[src/rtl/mem_arbiter_if.sv]
// Bus bundle between the CPU/IO requesters, the RAM and the mem_arbiter.
// The arbiter uses the slave modport; requesters and RAM sit on the master side.
interface mem_arbiter_if #(
    parameter int unsigned word_width = 16
);
    logic                  cpu_req;
    logic                  cpu_we;
    logic                  cpu_lock;
    logic [word_width-1:0] cpu_addr;
    logic [word_width-1:0] cpu_wdata;

    logic                  io_req;
    logic                  io_we;
    logic [word_width-1:0] io_addr;
    logic [word_width-1:0] io_wdata;

    logic                  cpu_gnt;
    logic                  io_gnt;
    logic                  cpu_ack;
    logic                  io_ack;
    logic [word_width-1:0] rdata;

    logic [word_width-1:0] ram_addr;
    logic [word_width-1:0] ram_din;
    logic [word_width-1:0] ram_dout;
    logic                  ram_oe;
    logic                  ram_we;

    logic                  busy;
    logic                  owner;

    modport master (
        output cpu_req, cpu_we, cpu_lock, cpu_addr, cpu_wdata,
        output io_req, io_we, io_addr, io_wdata,
        output ram_dout,
        input  cpu_gnt, io_gnt, cpu_ack, io_ack, rdata,
        input  ram_addr, ram_din, ram_oe, ram_we,
        input  busy, owner
    );

    modport slave (
        input  cpu_req, cpu_we, cpu_lock, cpu_addr, cpu_wdata,
        input  io_req, io_we, io_addr, io_wdata,
        input  ram_dout,
        output cpu_gnt, io_gnt, cpu_ack, io_ack, rdata,
        output ram_addr, ram_din, ram_oe, ram_we,
        output busy, owner
    );
endinterface

[src/rtl/mem_arbiter.sv]
// Two-requester (CPU/IO) single-port RAM arbiter: round-robin on ties, bounded
// CPU bus locking, fixed IDLE->GRANT->ACCESS->ACK sequence, all outputs registered.
module mem_arbiter #(
    parameter int unsigned word_width = 16,
    parameter int unsigned max_lock   = 4
) (
    input logic          clk,
    input logic          rst,
    mem_arbiter_if.slave bus
);
    localparam int unsigned cnt_w = (max_lock > 1) ? $clog2(max_lock + 1) : 1;

    typedef enum logic [1:0] {
        st_idle   = 2'd0,
        st_grant  = 2'd1,
        st_access = 2'd2,
        st_ack    = 2'd3
    } state_t;

    state_t state_q, state_d;

    // Registered output and datapath state (_q) with next values (_d).
    logic                  cpu_gnt_q, cpu_gnt_d;
    logic                  io_gnt_q, io_gnt_d;
    logic                  cpu_ack_q, cpu_ack_d;
    logic                  io_ack_q, io_ack_d;
    logic                  ram_oe_q, ram_oe_d;
    logic                  ram_we_q, ram_we_d;
    logic [word_width-1:0] ram_addr_q, ram_addr_d;
    logic [word_width-1:0] ram_din_q, ram_din_d;
    logic [word_width-1:0] rdata_q, rdata_d;
    logic                  busy_q, busy_d;
    logic                  owner_q, owner_d;
    logic [cnt_w-1:0]      lock_cnt_q, lock_cnt_d;

    logic                  win_io;
    logic                  lock_go;
    logic                  sel_we;
    logic [word_width-1:0] sel_addr;
    logic [word_width-1:0] sel_wdata;

    // The current owner's request fields, latched into the RAM-side registers in GRANT.
    assign sel_we    = owner_q ? bus.io_we    : bus.cpu_we;
    assign sel_addr  = owner_q ? bus.io_addr  : bus.cpu_addr;
    assign sel_wdata = owner_q ? bus.io_wdata : bus.cpu_wdata;

    // State and output registers.
    always_ff @(posedge clk) begin
        if (!rst) begin
            state_q    <= st_idle;
            cpu_gnt_q  <= 1'b0;
            io_gnt_q   <= 1'b0;
            cpu_ack_q  <= 1'b0;
            io_ack_q   <= 1'b0;
            ram_oe_q   <= 1'b0;
            ram_we_q   <= 1'b0;
            ram_addr_q <= '0;
            ram_din_q  <= '0;
            rdata_q    <= '0;
            busy_q     <= 1'b0;
            owner_q    <= 1'b1;
            lock_cnt_q <= '0;
        end else begin
            state_q    <= state_d;
            cpu_gnt_q  <= cpu_gnt_d;
            io_gnt_q   <= io_gnt_d;
            cpu_ack_q  <= cpu_ack_d;
            io_ack_q   <= io_ack_d;
            ram_oe_q   <= ram_oe_d;
            ram_we_q   <= ram_we_d;
            ram_addr_q <= ram_addr_d;
            ram_din_q  <= ram_din_d;
            rdata_q    <= rdata_d;
            busy_q     <= busy_d;
            owner_q    <= owner_d;
            lock_cnt_q <= lock_cnt_d;
        end
    end

    // Next-state and arbitration; a tie goes to whoever is not the current owner.
    always_comb begin
        state_d = state_q;
        win_io  = owner_q;
        lock_go = 1'b0;
        case (state_q)
            st_idle: begin
                if (bus.cpu_req || bus.io_req) begin
                    state_d = st_grant;
                    win_io  = bus.io_req && (!bus.cpu_req || !owner_q);
                end
            end
            st_grant:  state_d = st_access;
            st_access: state_d = st_ack;
            st_ack: begin
                if (!owner_q && bus.cpu_lock && bus.cpu_req
                    && (lock_cnt_q < cnt_w'(max_lock - 1))) begin
                    state_d = st_grant;
                    win_io  = 1'b0;
                    lock_go = 1'b1;
                end else begin
                    state_d = st_idle;
                end
            end
            default: state_d = st_idle;
        endcase
    end

    // Output/datapath next values, registered by the block above.
    always_comb begin
        cpu_gnt_d  = 1'b0;
        io_gnt_d   = 1'b0;
        cpu_ack_d  = 1'b0;
        io_ack_d   = 1'b0;
        ram_oe_d   = 1'b0;
        ram_we_d   = 1'b0;
        ram_din_d  = '0;
        ram_addr_d = ram_addr_q;
        rdata_d    = rdata_q;
        owner_d    = owner_q;
        lock_cnt_d = lock_cnt_q;
        busy_d     = (state_d != st_idle);

        if (state_d == st_grant) begin
            owner_d   = win_io;
            cpu_gnt_d = !win_io;
            io_gnt_d  = win_io;
        end

        if (state_q == st_grant) begin
            ram_addr_d = sel_addr;
            ram_we_d   = sel_we;
            ram_oe_d   = !sel_we;
            ram_din_d  = sel_we ? sel_wdata : '0;
        end

        if (state_q == st_access) begin
            cpu_ack_d = !owner_q;
            io_ack_d  = owner_q;
            if (ram_oe_q) begin
                rdata_d = bus.ram_dout;
            end
        end

        if (state_q == st_ack) begin
            lock_cnt_d = lock_go ? (lock_cnt_q + cnt_w'(1)) : '0;
        end
    end

    assign bus.cpu_gnt  = cpu_gnt_q;
    assign bus.io_gnt   = io_gnt_q;
    assign bus.cpu_ack  = cpu_ack_q;
    assign bus.io_ack   = io_ack_q;
    assign bus.ram_oe   = ram_oe_q;
    assign bus.ram_we   = ram_we_q;
    assign bus.ram_addr = ram_addr_q;
    assign bus.ram_din  = ram_din_q;
    assign bus.rdata    = rdata_q;
    assign bus.busy     = busy_q;
    assign bus.owner    = owner_q;
endmodule

[src/flat_wrapper.sv]
// flat-port wrapper written by rule: the top's interface ports become plain ports
module mem_arbiter_flat 
#(
    parameter int unsigned word_width = 16,
    parameter int unsigned max_lock   = 4
)
  (clk, rst, bus_cpu_req, bus_cpu_we, bus_cpu_lock, bus_cpu_addr, bus_cpu_wdata, bus_io_req, bus_io_we, bus_io_addr, bus_io_wdata, bus_ram_dout, bus_cpu_gnt, bus_io_gnt, bus_cpu_ack, bus_io_ack, bus_rdata, bus_ram_addr, bus_ram_din, bus_ram_oe, bus_ram_we, bus_busy, bus_owner);
  mem_arbiter_if #(.word_width(word_width)) bus_i ();
  input logic clk;
  input logic rst;
  input wire logic [$bits(bus_i.cpu_req)-1:0] bus_cpu_req;
  input wire logic [$bits(bus_i.cpu_we)-1:0] bus_cpu_we;
  input wire logic [$bits(bus_i.cpu_lock)-1:0] bus_cpu_lock;
  input wire logic [$bits(bus_i.cpu_addr)-1:0] bus_cpu_addr;
  input wire logic [$bits(bus_i.cpu_wdata)-1:0] bus_cpu_wdata;
  input wire logic [$bits(bus_i.io_req)-1:0] bus_io_req;
  input wire logic [$bits(bus_i.io_we)-1:0] bus_io_we;
  input wire logic [$bits(bus_i.io_addr)-1:0] bus_io_addr;
  input wire logic [$bits(bus_i.io_wdata)-1:0] bus_io_wdata;
  input wire logic [$bits(bus_i.ram_dout)-1:0] bus_ram_dout;
  output wire logic [$bits(bus_i.cpu_gnt)-1:0] bus_cpu_gnt;
  output wire logic [$bits(bus_i.io_gnt)-1:0] bus_io_gnt;
  output wire logic [$bits(bus_i.cpu_ack)-1:0] bus_cpu_ack;
  output wire logic [$bits(bus_i.io_ack)-1:0] bus_io_ack;
  output wire logic [$bits(bus_i.rdata)-1:0] bus_rdata;
  output wire logic [$bits(bus_i.ram_addr)-1:0] bus_ram_addr;
  output wire logic [$bits(bus_i.ram_din)-1:0] bus_ram_din;
  output wire logic [$bits(bus_i.ram_oe)-1:0] bus_ram_oe;
  output wire logic [$bits(bus_i.ram_we)-1:0] bus_ram_we;
  output wire logic [$bits(bus_i.busy)-1:0] bus_busy;
  output wire logic [$bits(bus_i.owner)-1:0] bus_owner;
  assign bus_i.cpu_req = bus_cpu_req;
  assign bus_i.cpu_we = bus_cpu_we;
  assign bus_i.cpu_lock = bus_cpu_lock;
  assign bus_i.cpu_addr = bus_cpu_addr;
  assign bus_i.cpu_wdata = bus_cpu_wdata;
  assign bus_i.io_req = bus_io_req;
  assign bus_i.io_we = bus_io_we;
  assign bus_i.io_addr = bus_io_addr;
  assign bus_i.io_wdata = bus_io_wdata;
  assign bus_i.ram_dout = bus_ram_dout;
  assign bus_cpu_gnt = bus_i.cpu_gnt;
  assign bus_io_gnt = bus_i.io_gnt;
  assign bus_cpu_ack = bus_i.cpu_ack;
  assign bus_io_ack = bus_i.io_ack;
  assign bus_rdata = bus_i.rdata;
  assign bus_ram_addr = bus_i.ram_addr;
  assign bus_ram_din = bus_i.ram_din;
  assign bus_ram_oe = bus_i.ram_oe;
  assign bus_ram_we = bus_i.ram_we;
  assign bus_busy = bus_i.busy;
  assign bus_owner = bus_i.owner;
  mem_arbiter #(.word_width(word_width), .max_lock(max_lock)) u_core (.clk(clk), .rst(rst), .bus(bus_i));
endmodule
[config.mk]
export PLATFORM = ihp-sg13g2
export DESIGN_NAME = mem_arbiter_flat
export DESIGN_NICKNAME = d
export VERILOG_FILES = /design/src/rtl/mem_arbiter_if.sv /design/src/rtl/mem_arbiter.sv /design/src/flat_wrapper.sv
export SDC_FILE = /design/constraint.sdc
export NUM_CORES = 1
export LEC_CHECK = 0
export BUFFER_PORTS_ARGS = -buffer_cell sg13g2_buf_2
export CAP_MARGIN = 0
export CORE_MARGIN = 25
export CORE_UTILIZATION = 29
export DETAILED_ROUTE_END_ITERATION = 6
export PLACE_DENSITY = 0.5
export SYNTH_ARGS = -nofsm -noshare
export SYNTH_HDL_FRONTEND = slang
export SYNTH_SLANG_ARGS = --single-unit
export TNS_END_PERCENT = 100
[constraint.sdc]
create_clock -name clk -period 2.65 [get_ports clk]
set_input_delay 0.53 -clock clk [delete_from_list [all_inputs] [get_ports clk]]
set_output_delay 0.53 -clock clk [all_outputs]
set_load 0.03 [all_outputs]
[ihp-sg13g2_excerpts/config.mk]
# From ihp-sg13g2/config.mk (excerpt)
# A value set with ?= is a default, which the design's own settings replace.
export DONT_USE_CELLS += \
sg13g2_lgcp_1 \
sg13g2_sighold \
sg13g2_slgcp_1 \
sg13g2_dfrbp_2
export IO_PLACER_V ?= Metal2
export IO_PLACER_H ?= Metal3
export MIN_ROUTING_LAYER    ?= Metal2
export MAX_ROUTING_LAYER    ?= Metal5
[ihp-sg13g2_excerpts/tech.lef]
# From ihp-sg13g2/lef/sg13g2_tech.lef (excerpt)
LAYER Metal2
  TYPE ROUTING ;
  DIRECTION VERTICAL ;
  PITCH 0.48 ;
  WIDTH 0.20 ;
END Metal2
LAYER Metal3
  TYPE ROUTING ;
  DIRECTION HORIZONTAL ;
  PITCH 0.42 ;
  WIDTH 0.20 ;
END Metal3
LAYER Metal4
  TYPE ROUTING ;
  DIRECTION VERTICAL ;
  PITCH 0.48 ;
  WIDTH 0.20 ;
END Metal4
LAYER Metal5
  TYPE ROUTING ;
  DIRECTION HORIZONTAL ;
  PITCH 0.42 ;
  WIDTH 0.20 ;
END Metal5
# From ihp-sg13g2/lef/sg13g2_stdcell.lef (excerpt)
SITE CoreSite
  CLASS CORE ;
  SIZE 0.48 BY 3.78 ;
END CoreSite
[ihp-sg13g2_excerpts/setRC.tcl]
# From ihp-sg13g2/setRC.tcl (excerpt)
# Resistance in kohm and capacitance in pF, per um of wire. Final timing uses extracted values instead.
set_layer_rc -layer Metal2 -resistance 2.53519E-03 -capacitance 1.69121E-04
set_layer_rc -layer Metal3 -resistance 1.54329E-03 -capacitance 1.82832E-04
set_layer_rc -layer Metal4 -resistance 6.31424E-04 -capacitance 1.66454E-04
set_layer_rc -layer Metal5 -resistance 6.84051E-04 -capacitance 8.57431E-05
set_wire_rc -signal -resistance 2.07259E-03 -capacitance 1.73072E-04
set_wire_rc -clock -resistance 2.48603E-03 -capacitance 1.44812E-04
[ihp-sg13g2_excerpts/cells.lib]
/* Excerpt of the cell library that the flow read, with its values unchanged. Cells: for some kinds
   of gate, the type with the most total area after synthesis of the first run. It also covers part
   of the worst setup path after layout of the first run. Delay tables are given for some arcs of
   that path, cut to the rows and columns near its slews and loads. Everything else is left out. */
/* ihp-sg13g2/lib/sg13g2_stdcell_typ_1p20V_25C.lib */
library (sg13g2_stdcell_typ_1p20V_25C) {
  delay_model : table_lookup;
  capacitive_load_unit (1,pf);
  leakage_power_unit : "1pW";
  time_unit : "1ns";
  voltage_unit : "1V";
  input_threshold_pct_fall : 50;
  input_threshold_pct_rise : 50;
  nom_temperature : 25;
  nom_voltage : 1.2;
  output_threshold_pct_fall : 50;
  output_threshold_pct_rise : 50;
  slew_lower_threshold_pct_fall : 20;
  slew_lower_threshold_pct_rise : 20;
  slew_upper_threshold_pct_fall : 80;
  slew_upper_threshold_pct_rise : 80;
  operating_conditions (sg13g2_stdcell_typ_1p20V_25C) {
    process : 1;
    temperature : 25;
    voltage : 1.2;
  }
  lu_table_template (TIMING_DELAY_7x7ds1) {
    variable_1 : input_net_transition;
    variable_2 : total_output_net_capacitance;
  }
  cell (sg13g2_a21oi_1) {
    area : 9.072;
    cell_leakage_power : 114.477;
    pin (Y) {
      direction : "output";
      function : "!((A1*A2)+B1)";
    }
    pin (A1) {
      direction : "input";
      capacitance : 0.00301392;
      rise_capacitance : 0.00298592;
      fall_capacitance : 0.00304192;
    }
    pin (A2) {
      direction : "input";
      capacitance : 0.00304949;
      rise_capacitance : 0.00309582;
      fall_capacitance : 0.00300316;
    }
    pin (B1) {
      direction : "input";
      capacitance : 0.00287829;
      rise_capacitance : 0.0029488;
      fall_capacitance : 0.00280779;
    }
  }
  cell (sg13g2_buf_1) {
    area : 7.2576;
    pin (X) {
      direction : "output";
      function : "A";
      timing () {
        related_pin : "A";
        timing_sense : positive_unate;
        timing_type : combinational;
        cell_rise (TIMING_DELAY_7x7ds1) {
          index_1 ("0.0966, 0.174");
          index_2 ("0.0234, 0.039");
          values ( \
            "0.149228, 0.192875", \
            "0.170779, 0.214343" \
          );
        }
      }
    }
    pin (A) {
      direction : "input";
      capacitance : 0.00226339;
      rise_capacitance : 0.00229273;
      fall_capacitance : 0.00223405;
    }
  }
  cell (sg13g2_buf_2) {
    area : 9.072;
    pin (X) {
      direction : "output";
      function : "A";
      timing () {
        related_pin : "A";
        timing_sense : positive_unate;
        timing_type : combinational;
        cell_rise (TIMING_DELAY_7x7ds1) {
          index_1 ("0.0186, 0.0966, 0.174");
          index_2 ("0.001, 0.0468");
          values ( \
            "0.0560683, 0.126202", \
            "0.0935084, 0.164723", \
            "0.117733, 0.190429" \
          );
        }
      }
    }
    pin (A) {
      direction : "input";
      capacitance : 0.00261926;
      rise_capacitance : 0.002663;
      fall_capacitance : 0.00257552;
    }
  }
  cell (sg13g2_dfrbpq_1) {
    area : 48.9888;
    cell_leakage_power : 510.516;
    pin (Q) {
      direction : "output";
      function : "IQ";
      timing () {
        related_pin : "CLK";
        timing_sense : non_unate;
        timing_type : rising_edge;
        cell_rise (TIMING_DELAY_7x7ds1) {
          index_1 ("0.0186, 0.0966, 0.174");
          index_2 ("0.0234, 0.039");
          values ( \
            "0.221556, 0.264872", \
            "0.259702, 0.303134", \
            "0.28525, 0.328671" \
          );
        }
      }
    }
    pin (CLK) {
      direction : "input";
      capacitance : 0.00276968;
      rise_capacitance : 0.00296935;
      fall_capacitance : 0.00253673;
    }
    pin (D) {
      direction : "input";
      capacitance : 0.00141962;
      rise_capacitance : 0.00140953;
      fall_capacitance : 0.00142972;
    }
    pin (RESET_B) {
      direction : "input";
      capacitance : 0.00508666;
      rise_capacitance : 0.00509659;
      fall_capacitance : 0.00507838;
    }
    ff (IQ,IQN) {
      clear : "RESET_B'";
      clocked_on : "CLK";
      next_state : "D";
    }
  }
  cell (sg13g2_mux2_1) {
    area : 18.144;
    cell_leakage_power : 246.339;
    pin (X) {
      direction : "output";
      function : "(!S*A0)+(S*A1)";
    }
    pin (A0) {
      direction : "input";
      capacitance : 0.00278055;
      rise_capacitance : 0.00282301;
      fall_capacitance : 0.00273808;
    }
    pin (A1) {
      direction : "input";
      capacitance : 0.00288461;
      rise_capacitance : 0.0029269;
      fall_capacitance : 0.00284232;
    }
    pin (S) {
      direction : "input";
      capacitance : 0.00505031;
      rise_capacitance : 0.00509659;
      fall_capacitance : 0.00500403;
    }
  }
  cell (sg13g2_nand2_1) {
    area : 7.2576;
    cell_leakage_power : 81.2456;
    pin (Y) {
      direction : "output";
      function : "!(A*B)";
    }
    pin (A) {
      direction : "input";
      capacitance : 0.00288593;
      rise_capacitance : 0.00292764;
      fall_capacitance : 0.00284422;
    }
    pin (B) {
      direction : "input";
      capacitance : 0.00297812;
      rise_capacitance : 0.00309603;
      fall_capacitance : 0.0028602;
    }
  }
}
---- The excerpt's cells in the synthesized netlist of the first run ----
instances and area
  cell type         number  total area (um^2)
  dfrbpq_1          60      2,939.3
  a21oi_1           51      462.7
  mux2_1            17      308.4
  nand2_1           34      246.8
  buf_1             12      87.1
  buf_2             7       63.5
  other types (19)  103     950.7
  all cells         284     5,058.5

---- Worst setup path after layout of the first run, arc by arc ----
With extracted wires. A load is pins plus wire; the timer also models wire resistance, so a delay can differ from the table's value at that load.
start of the path
  kind .................................... register to output
  launch clock arrival .................... 0.3268 ns
arcs
  cell type  timing arc  transitions   wire delay to the input (ns)  slew at the input (ns)  load (pF)  arc delay (ns)  arrival at the output (ns)
  dfrbpq_1   CLK to Q    rise to rise  0.0000                        0.0308                  0.0258     0.2340          0.5608
  buf_1      A to X      rise to rise  0.0006                        0.1108                  0.0375     0.1925          0.7539
  buf_2      A to X      rise to rise  0.0004                        0.1584                  0.0338     0.1644          0.9186
end of the path
  data arrival time ....................... 0.9191 ns
  required time ........................... 2.1200 ns
  setup slack ............................. 1.2009 ns

==> results of run 1 <==
[cells in the final DEF (no fill, tap or decap), types with 17 or more instances in the layout]
master | Yosys | layout
a21oi_1 | 51 | 51
and2_1 | 19 | 19
buf_1 | 12 | 25
buf_2 | 7 | 142
dfrbpq_1 | 60 | 60
mux2_1 | 17 | 17
nand2_1 | 34 | 34
nand2b_1 | 17 | 17
nand3_1 | 22 | 22
nor2_1 | 17 | 17
tiehi | 1 | 60
[cells by family after synthesis]
kind of cell    after synthesis
flops                        60
other cells                   1
mux                          17
compound gates               58
simple gates                122
buf+inv                      26
[worst max-delay path by stage]
stage,endpoint,slack (ps),cells after the start
floorplan,u_core.bus.cpu_gnt$_SDFF_PN0_,1540,3
global placement,u_core.bus.ram_addr[11]$_SDFFE_PN0P_,1170,6
detailed placement,u_core.bus.ram_addr[11]$_SDFFE_PN0P_,1140,6
CTS,bus_owner,1170,2
global route,bus_owner,1110,2
finish,bus_owner,1200,2
[registers in the layout (all words and copies together), names as in the netlist]
| signal | flops |
|---|---|
| u_core.bus.owner | 1 |
| u_core.lock_cnt_q | 2 |
| u_core.bus.ram_oe | 1 |
| u_core.bus.busy | 1 |
| u_core.bus.ram_din | 16 |
| u_core.state_q | 2 |
| u_core.bus.cpu_ack | 1 |
| u_core.bus.cpu_gnt | 1 |
| u_core.bus.rdata | 16 |
| u_core.bus.io_ack | 1 |
| u_core.bus.ram_we | 1 |
| u_core.bus.io_gnt | 1 |
| u_core.bus.ram_addr | 16 |
[layer usage]
metal	part of all wire, %	vias up	global-route usage, %
Metal5	0	-	0
Metal4	0.52	0	0
Metal3	46	17	8.92
Metal2	53	1074	12.8
Metal1	-	1399	-
[layout make-up]
type                    instances  share of cell area (%)
clock buffers                  17                    5.45
clock inverters                 4                   0.303
inverters                       6                   0.454
multi-input cells             197                    26.5
flip-flops and latches         60                    40.8
tie cells                      60                    6.05
repair buffers                167                    20.4
[per-stage QoR]
stage | worst slack [ps] | power (uW)
final | 1200 | 2230
after detailed placement | 1140 | 1530
after global routing | 1110 | 2330
after CTS | 1170 | 2260
after global placement | 1170 | 1530
after floorplan | 1540 | 1430
[power by group through the flow]
| stage | combinational [uW] | sequential (uW) | clock [uW] |
|---|---|---|---|
| after floorplan | 113 | 1320 | 0 |
| after global placement | 234 | 1290 | 0 |
| after detailed placement | 235 | 1290 | 0 |
| after CTS | 236 | 1280 | 747 |
| after global routing | 258 | 1280 | 790 |
| final | 233 | 1280 | 717 |
[worst max-delay path, cell delays in order (launching register included)]
cell      delay, ps
dfrbpq_1        230
buf_1           190
buf_2           160
==> qor.txt, run 1 <==
DRC = 0
clock tree from TritonCTS = done
Num CTS Buffers = 17
wire per inst = 25.4 um
non-filler cells, final = 511
top post-synthesis cells by area = dfrbpq_1 58%, a21oi_1 9.1%, mux2_1 6.1%
area of the multi-input gates = 1910 um2
combinational power share = 10.4%
reg2reg setup slack = 1350 ps
port bufs = 142
Max Cap Violations = 0
die area = 33100 um2
DR iter-0 viols = 136
Hold Path End = u_core.bus.rdata[9]$_SDFFE_PN0P_
Worst Setup SP = u_core.bus.owner$_SDFFE_PN1P_
Placed Area = 6780 um2
worst reg2reg startpoint = u_core.state_q[0]$_SDFF_PN0_
Initial Utilization = 29.9%
Vias = 2490
GPL Wtd Cong = 0.560
Period minus WS final = 1450 ps
switching share of power = 17.7%
Tot GR Track Use = 5.32%
die width = 182 um
XOR/XNOR share of the synthesized area = 0%
First-pass DRT Iterations = 6
max-fanout violation count = 1
fmax = 690 MHz
Post-CTS Setup Bufs = 0
Final period util = 54.7%
Clock Power Share = 32.1%
Routed Antenna Nets = 0
hold_sp = u_core.bus.rdata[9]$_SDFFE_PN0P_
Filler Cell Count = 1099
H-tree depth = 4
Post-Synthesis Cells = 284
Pleak = 0.634 uW
Metal4 Wirelength = 68 um
Seq cells post-synth = 60
global-route wire length before repair = 19100 um
Routed Metal2 length = 6950 um
Worst setup SP type = register
top-area cell type share of the netlist area = 58.1%
largest family of logic cells by synthesized area = simple AND/OR/NAND/NOR gates
worst hold path depth = 2
Pint = 1830 uW
n_taps = 0
Core Util, Final = 42.6%
Post-synth top cells = 60 x dfrbpq_1, 51 x a21oi_1, 34 x nand2_1
diode count = 0
CORE AREA = 16900 um2
grt ovf = 0
Final Slew Violations = 0
Metal3 routed WL = 5970 um
setup_tns = 0 ps
design area = 7200 um2
IO Count = 143
detailed placement HPWL = 10900 um
Worst-Margin Slew = 241 ps
WS Path Type = register to output pin
status = finished, violations left
Placement Rows = 34
Worst setup EP type = output pin
failing checks = max-fanout violations
Clk Tree Root Cell = buf_4
Hold Slack = 295 ps
Synth Warn # = 1
Synth area leader = dfrbpq_1
Clk pin slew, worst setup/hold paths = 30 ps
compound-cell area share of the yosys netlist = 10.8%
Seq/Total Area, Yosys = 58.1%
fraction of layout cells with a size suffix above 1 = 31.3%
initial antenna violation count = 0
Distinct cells, synth = 25
Reg-to-Reg End = u_core.bus.ram_addr[14]$_SDFFE_PN0P_
RSZ-0062 raised after global routing = no
vias in the first global route = 2694
final worst clock skew = 1.96 ps
Detailed Route WL = 13000 um
area grow syn2layout = 42.3%
largest net degree at the start of global routing = 17
CP Data Required Time = 2120 ps
Max Root-Sink Buffers = 2
VDD IR max = 2.16 mV
Hold Buf Count CTS = 0
multiplexer area fraction after synthesis = 6.10%
post-synthesis simple-gate area fraction = 20.8%
Hold Fails Final Rpt = 0
dominant synthesized flop cell = dfrbpq_1
Slew HR = 90.4%
fin nets = 596
Critical Path Fanout Max = 8
switching power = 396 uW
Clock Latency Late Sink = 330 ps
PwrDens = 310 nW/um2
Critical Path AT = 920 ps
most numerous cell in the Yosys netlist = dfrbpq_1
synthesized area = 5060 um2
Final Setup Violations = 0
sequential share of power = 57.4%
CTS Sinks = 60
Vias/cell = 4.87
Worst R2R Path Depth = 6
Reg area = 2940 um2
# resized after CTS = 0
Die Y = 182 um
mean area per synthesized cell = 17.8 um2
Tightest Hold Check Type = register to register
Placed Instances = 490
Note: power is estimated with default switching activity, not from simulation.
==> run 2: changes to the inputs <==
--- a/config.mk
+++ b/config.mk
@@ -10,7 +10,7 @@
 export CORE_MARGIN = 25
 export CORE_UTILIZATION = 29
 export DETAILED_ROUTE_END_ITERATION = 6
-export PLACE_DENSITY = 0.5
+export PLACE_DENSITY = 0.52
 export SYNTH_ARGS = -nofsm -noshare
 export SYNTH_HDL_FRONTEND = slang
 export SYNTH_SLANG_ARGS = --single-unit
==> constraint.sdc (replaced) <==
create_clock -name clk -period 1.3 [get_ports clk]
set_input_delay 0.26 -clock clk [delete_from_list [all_inputs] [get_ports clk]]
set_output_delay 0.26 -clock clk [all_outputs]
set_load 0.03 [all_outputs]
==> run 2 against run 1 <==
- the run still ends with max-fanout violations unresolved
- worst setup slack worse by 1000 ps
- combinational power up 110%
- clock power up 110%
- non-clock buffer count up 3
- cell count up 0.59%
- first-iteration DRC count down 29%
- global-route usage up 0.10 points
==> qor.txt, run 2 (synthesized netlist as in run 1, its figures left out) <==
DRC = 0 (unchanged)
largest net degree at the start of global routing = 17 (unchanged)
global-route wire length before repair = 19600 um (+2.7%)
die width = 182 um (unchanged)
Max Root-Sink Buffers = 2 (unchanged)
Vias/cell = 4.75 (-2.6%)
Critical Path Fanout Max = 8 (unchanged)
clock tree from TritonCTS = done
grt ovf = 0 (unchanged)
diode count = 0 (unchanged)
Worst-Margin Slew = 267 ps (+25.4 ps)
dpl ws = 196 ps (-947 ps)
Metal3 routed WL = 5760 um (-3.5%)
vias in the first global route = 2806 (+4.2%)
fin worst setup slack = 152 ps (-1050 ps)
n_taps = 0 (unchanged)
worst reg2reg startpoint = u_core.bus.owner$_SDFFE_PN1P_
# resized after CTS = 0 (unchanged)
final worst clock skew = 2.61 ps (+0.655 ps)
CP Data Required Time = 1040 ps (-1080 ps)
Pleak = 0.633 uW (-0.15%)
CORE AREA = 16900 um2 (unchanged)
Vias = 2440 (-2.0%)
fin nets = 599 (+0.50%)
wire per inst = 25.5 um (+0.51%)
commonest cells after routing, fill and taps aside = 144 x buf_2, 60 x dfrbpq_1, 60 x tiehi, 51 x a21oi_1, 34 x nand2_1
reg2reg setup slack = 200 ps (-1150 ps)
RSZ-0062 raised after global routing = no
Clk pin slew, worst setup/hold paths = 30 ps (about the same)
WS Path Type = register to output pin
Critical Path AT = 890 ps (-30 ps)
Worst R2R Path Depth = 5 (-1)
Hold Fails Final Rpt = 0 (unchanged)
die area = 33100 um2 (unchanged)
max-fanout violation count = 1 (unchanged)
Placed Instances = 494 (+0.82%)
Max Cap Violations = 0 (unchanged)
Worst Setup SP = u_core.bus.owner$_SDFFE_PN1P_
initial antenna violation count = 0 (unchanged)
area grow syn2layout = 43.1%
First-pass DRT Iterations = 4 (-2)
design area = 7240 um2 (+0.58%)
PwrDens = 630 nW/um2 (+100%)
Period minus WS final = 1150 ps
failing checks = max-fanout violations
status = finished, violations left
H-tree depth = 4 (unchanged)
crit path to = bus_owner
Initial Utilization = 29.9% (unchanged)
Worst setup SP type = register
Tot GR Track Use = 5.42% (+0.10 points)
Slew HR = 89.4% (-1.0 points)
Clock Latency Late Sink = 320 ps (about the same)
CTS Sinks = 60 (unchanged)
fmax = 871 MHz
Final Slew Violations = 0 (unchanged)
Routed Antenna Nets = 0 (unchanged)
detailed placement HPWL = 10900 um (+0.25%)
Reg-to-Reg End = u_core.bus.ram_addr[10]$_SDFFE_PN0P_
Placed Area = 6830 um2 (+0.72%)
Num CTS Buffers = 17 (unchanged)
non-filler cells, final = 514 (+0.59%)
Final period util = 88.3%
Detailed Route WL = 13100 um (+1.1%)
Filler Cell Count = 1105 (+0.55%)
port bufs = 142 (unchanged)
Placement Rows = 34 (unchanged)
Routed Metal2 length = 7330 um (+5.4%)
VDD IR max = 5.80 mV (+170%)
Post-CTS Setup Bufs = 0 (unchanged)
Metal4 Wirelength = 43 um (-37%)
Clk Tree Root Cell = buf_4
Final Setup Violations = 0 (unchanged)
fraction of layout cells with a size suffix above 1 = 31.7% (+0.40 points)
most common cell after layout, fill and taps aside = buf_2
Hold Buf Count CTS = 0 (unchanged)
Worst setup EP type = output pin
setup_tns = 0 ps (unchanged)
Die Y = 182 um (unchanged)
Tightest Hold Check Type = primary input to register
Hold Slack = 111 ps (-184 ps)
IO Count = 143 (unchanged)
GPL Wtd Cong = 0.531 (-5.1%)
DR iter-0 viols = 96 (-29%)
-- run 2: changes by cell type in the layout (fill, tap and decap cells not counted), sizes merged --
cell	previous run	this run
buf	184	187
-- run 2: how the worst min path moves through the flow --
stage,startpoint,to,slack [ps],depth (start not counted)
2_1_floorplan,u_core.lock_cnt_q[0]$_SDFFE_PN0P_,u_core.lock_cnt_q[0]$_SDFFE_PN0P_,310,2
3_3_place_gp,u_core.bus.rdata[6]$_SDFFE_PN0P_,u_core.bus.rdata[6]$_SDFFE_PN0P_,280,2
3_5_place_dp,u_core.bus.rdata[6]$_SDFFE_PN0P_,u_core.bus.rdata[6]$_SDFFE_PN0P_,290,2
4_1_cts,bus_ram_dout[12],u_core.bus.rdata[12]$_SDFFE_PN0P_,90,3
5_1_grt,bus_ram_dout[12],u_core.bus.rdata[12]$_SDFFE_PN0P_,90,3
6_report,bus_ram_dout[12],u_core.bus.rdata[12]$_SDFFE_PN0P_,110,3
-- run 2: critical path: stages, from the launching register on --
cell      delay (ps)
dfrbpq_1         260
buf_1            160
buf_2            140
-- run 2: per-layer routing --
| metal | share of wire, % | GRT usage (%) | up-vias |
|---|---|---|---|
| Metal4 | 0.33 | 0 | 0 |
| Metal2 | 56 | 13.4 | 1027 |
| Metal1 | - | - | 1403 |
| Metal5 | 0 | 0 | - |
| Metal3 | 44 | 8.75 | 10 |
-- run 2: metrics by stage --
step                power, uW  util (%)
global route             4760      42.8
floorplan                2920         -
CTS                      4620      42.9
global placement         3120      40.4
detailed placement       3130      40.4
finish                   4560      42.8
-- run 2: cell type report --
cell class                      count  area, um2  area share (%)
Clock buffer                       17        392            5.41
Clock inverter                      4       21.8           0.301
Inverter                            6       32.7           0.451
Multi-Input combinational cell    197       1910            26.3
Sequential cell                    60       2940            40.6
Tie cell                           60        435            6.02
Timing Repair Buffer              170       1510            20.9
-- run 2: report_power, final --
group          switching [uW]  internal (uW)  total [uW]
Sequential               27.8           2590        2610
Combinational             254            226         480
Clock                     532            933        1470
Total                     814           3740        4560
==> run 3: changes to the inputs <==
--- a/config.mk
+++ b/config.mk
@@ -8,9 +8,10 @@
 export BUFFER_PORTS_ARGS = -buffer_cell sg13g2_buf_2
 export CAP_MARGIN = 0
 export CORE_MARGIN = 25
-export CORE_UTILIZATION = 29
+export CORE_UTILIZATION = 43
 export DETAILED_ROUTE_END_ITERATION = 6
-export PLACE_DENSITY = 0.52
+export PLACE_DENSITY = 0.74
+export SETUP_SLACK_MARGIN = 0.3
 export SYNTH_ARGS = -nofsm -noshare
 export SYNTH_HDL_FRONTEND = slang
 export SYNTH_SLANG_ARGS = --single-unit
==> run 3 against run 2 <==
- the flow still finishes with violations (max-fanout violations)
- routed wire length rose by 1.1%
- largest power group unchanged
- highest routed layer is now Metal5
- critical path depth rose by 1
- via count rose by 9.4%
==> qor.txt, run 3 (synthesized netlist as in run 1, its figures left out) <==
Final Setup Violations = 0 (unchanged)
commonest cells after routing, fill and taps aside = 152 x buf_2, 60 x tiehi, 56 x dfrbpq_1, 51 x a21oi_1, 34 x nand2_1
Metal3 routed WL = 5430 um (-5.9%)
area grow syn2layout = 48.4%
Filler Cell Count = 578 (-48%)
n_taps = 0 (unchanged)
DR iter-0 viols = 86 (-10%)
DRC = 0 (unchanged)
WS Path Type = register to output pin
Clock Latency Late Sink = 330 ps (about the same)
CTS Sinks = 60 (unchanged)
Metal4 Wirelength = 281 um (+550%)
Hold Path End = u_core.bus.rdata[3]$_SDFFE_PN0P_
final worst clock skew = 3.38 ps (+0.771 ps)
combinational power share = 11.7% (+1.2 points)
Routed Antenna Nets = 0 (unchanged)
die area = 25100 um2 (-24%)
worst reg2reg startpoint = u_core.bus.owner$_SDFFE_PN1P_
Final Slew Violations = 0 (unchanged)
hold_sp = bus_ram_dout[3]
detailed placement HPWL = 10700 um (-1.6%)
worst hold path depth = 3 (unchanged)
PwrDens = 614 nW/um2 (-2.5%)
switching power = 818 uW (+0.45%)
Routed Metal2 length = 7560 um (+3.1%)
fraction of layout cells with a size suffix above 1 = 35.2% (+3.5 points)
Hold Slack = 106 ps (-5.14 ps)
Worst setup SP type = register
Worst R2R Path Depth = 5 (unchanged)
fin nets = 613 (+2.3%)
Placement Rows = 28 (-18%)
sequential share of power = 56.7% (-0.6 points)
grt ovf = 0 (unchanged)
Detailed Route WL = 13300 um (+1.1%)
Reg-to-Reg End = u_core.bus.ram_din[3]$_SDFF_PN0_
Critical Path AT = 760 ps (-130 ps)
status = finished, violations left
switching share of power = 17.7% (-0.12 points)
GPL Wtd Cong = 0.563 (+6.1%)
Num CTS Buffers = 17 (unchanged)
initial antenna violation count = 0 (unchanged)
Clock Power Share = 31.6% (-0.5 points)
Max Root-Sink Buffers = 2 (unchanged)
Clk pin slew, worst setup/hold paths = 30 ps (about the same)
most common cell after layout, fill and taps aside = buf_2
Pleak = 0.297 uW (-53%)
fmax = 984 MHz (+13%)
CORE AREA = 11400 um2 (-32%)
Hold Fails Final Rpt = 0 (unchanged)
wire per inst = 25.1 um (-1.6%)
Max Cap Violations = 0 (unchanged)
Initial Utilization = 44.3% (+14 points)
Period minus WS final = 1020 ps (-132 ps)
H-tree depth = 4 (unchanged)
Worst setup EP type = output pin
RSZ-0062 raised after global routing = yes
Slew HR = 92.0% (+2.6 points)
IO Count = 143 (unchanged)
failing checks = max-fanout violations
global-route wire length before repair = 19100 um (-2.7%)
Vias/cell = 5.06 (+6.5%)
largest net degree at the start of global routing = 17 (unchanged)
Critical Path Fanout Max = 4 (-4)
Pint = 3790 uW (+1.3%)
Worst-Margin Slew = 202 ps (-65.1 ps)
clock tree from TritonCTS = done
reg2reg setup slack = 340 ps (+140 ps)
Vias = 2670 (+9.4%)
Clk Tree Root Cell = buf_4
setup_tns = 0 ps (unchanged)
CP Data Required Time = 1040 ps (about the same)
max-fanout violation count = 1 (unchanged)
Tot GR Track Use = 6.92% (+1.5 points)
vias in the first global route = 2688 (-4.2%)
Tightest Hold Check Type = primary input to register
Die Y = 158 um (-13%)
VDD IR max = 11.4 mV (+97%)
port bufs = 142 (unchanged)
diode count = 0 (unchanged)
die width = 158 um (-13%)
First-pass DRT Iterations = 4 (unchanged)
Final period util = 78.2% (-10 points)
==> run 3: cell types whose count changed in the layout (fill, tap and decap cells not counted), moves of 3 or more <==
cell      change
buf_4         +3
dfrbpq_1      -4
buf_2         +8
dfrbpq_2      +4
==> run 3: worst max path at each step <==
stage / from / endpoint / slack (ps) / cells past startpoint
final: u_core.bus.owner$_SDFFE_PN1P_ / bus_owner / 280 / 3
after global routing: u_core.bus.owner$_SDFFE_PN1P_ / bus_owner / 240 / 3
after CTS: u_core.bus.owner$_SDFFE_PN1P_ / bus_owner / 260 / 3
after detailed placement: u_core.bus.owner$_SDFFE_PN1P_ / u_core.bus.ram_addr[10]$_SDFFE_PN0P_ / 140 / 5
after global placement: u_core.bus.owner$_SDFFE_PN1P_ / u_core.bus.ram_addr[11]$_SDFFE_PN0P_ / 200 / 5
after floorplan: u_core.bus.owner$_SDFFE_PN1P_ / u_core.bus.cpu_gnt$_SDFF_PN0_ / 320 / 4
==> run 3: timing repair <==
action	in CTS	in global routing
pin swaps	2	1
endpoints found under the setup margin	50	50
resized for setup	20	16
hold buffers	0	0
cloned	0	0
setup buffers	8	5
==> run 3: metrics by stage <==
step	utilization, %	cell area [um2]	setup slack, ps	instances	total power (uW)
after floorplan	-	5490	320	343	2920
after global placement	59.6	6820	201	494	3110
after detailed placement	59.6	6820	140	494	3120
after CTS	64.6	7380	256	523	4620
after global routing	65.7	7500	237	528	4780
final	65.7	7500	284	528	4610
==> run 3: power groups by stage <==
stage	combinational (uW)	sequential, uW	clock (uW)
6_report	540	2610	1460
3_3_place_gp	472	2630	0
5_1_grt	588	2620	1570
2_1_floorplan	231	2690	0
4_1_cts	512	2610	1490
3_5_place_dp	479	2640	0
==> run 3: critical path: stages (launching register included) <==
cell,delay [ps]
dfrbpq_2,200
buf_8,90
buf_16,70
buf_16,70
==> run 3: area by class of cell <==
type | instances | area (um2) | area share (%)
clock buffers | 17 | 392 | 5.22
multi-input cells | 197 | 1920 | 25.5
clock inverters | 4 | 21.8 | 0.290
repair buffers | 184 | 1760 | 23.4
inverters | 6 | 34.5 | 0.459
tie cells | 60 | 435 | 5.80
flip-flops and latches | 60 | 2950 | 39.3
==> run 3: layer usage <==
metal   GRT usage [%]  share of wire [%]  vias to the layer above
Metal1              -                  -                     1432
Metal4              0                2.1                        2
Metal5              0              0.053                        -
Metal2           18.2                 57                     1165
Metal3           10.4                 41                       71
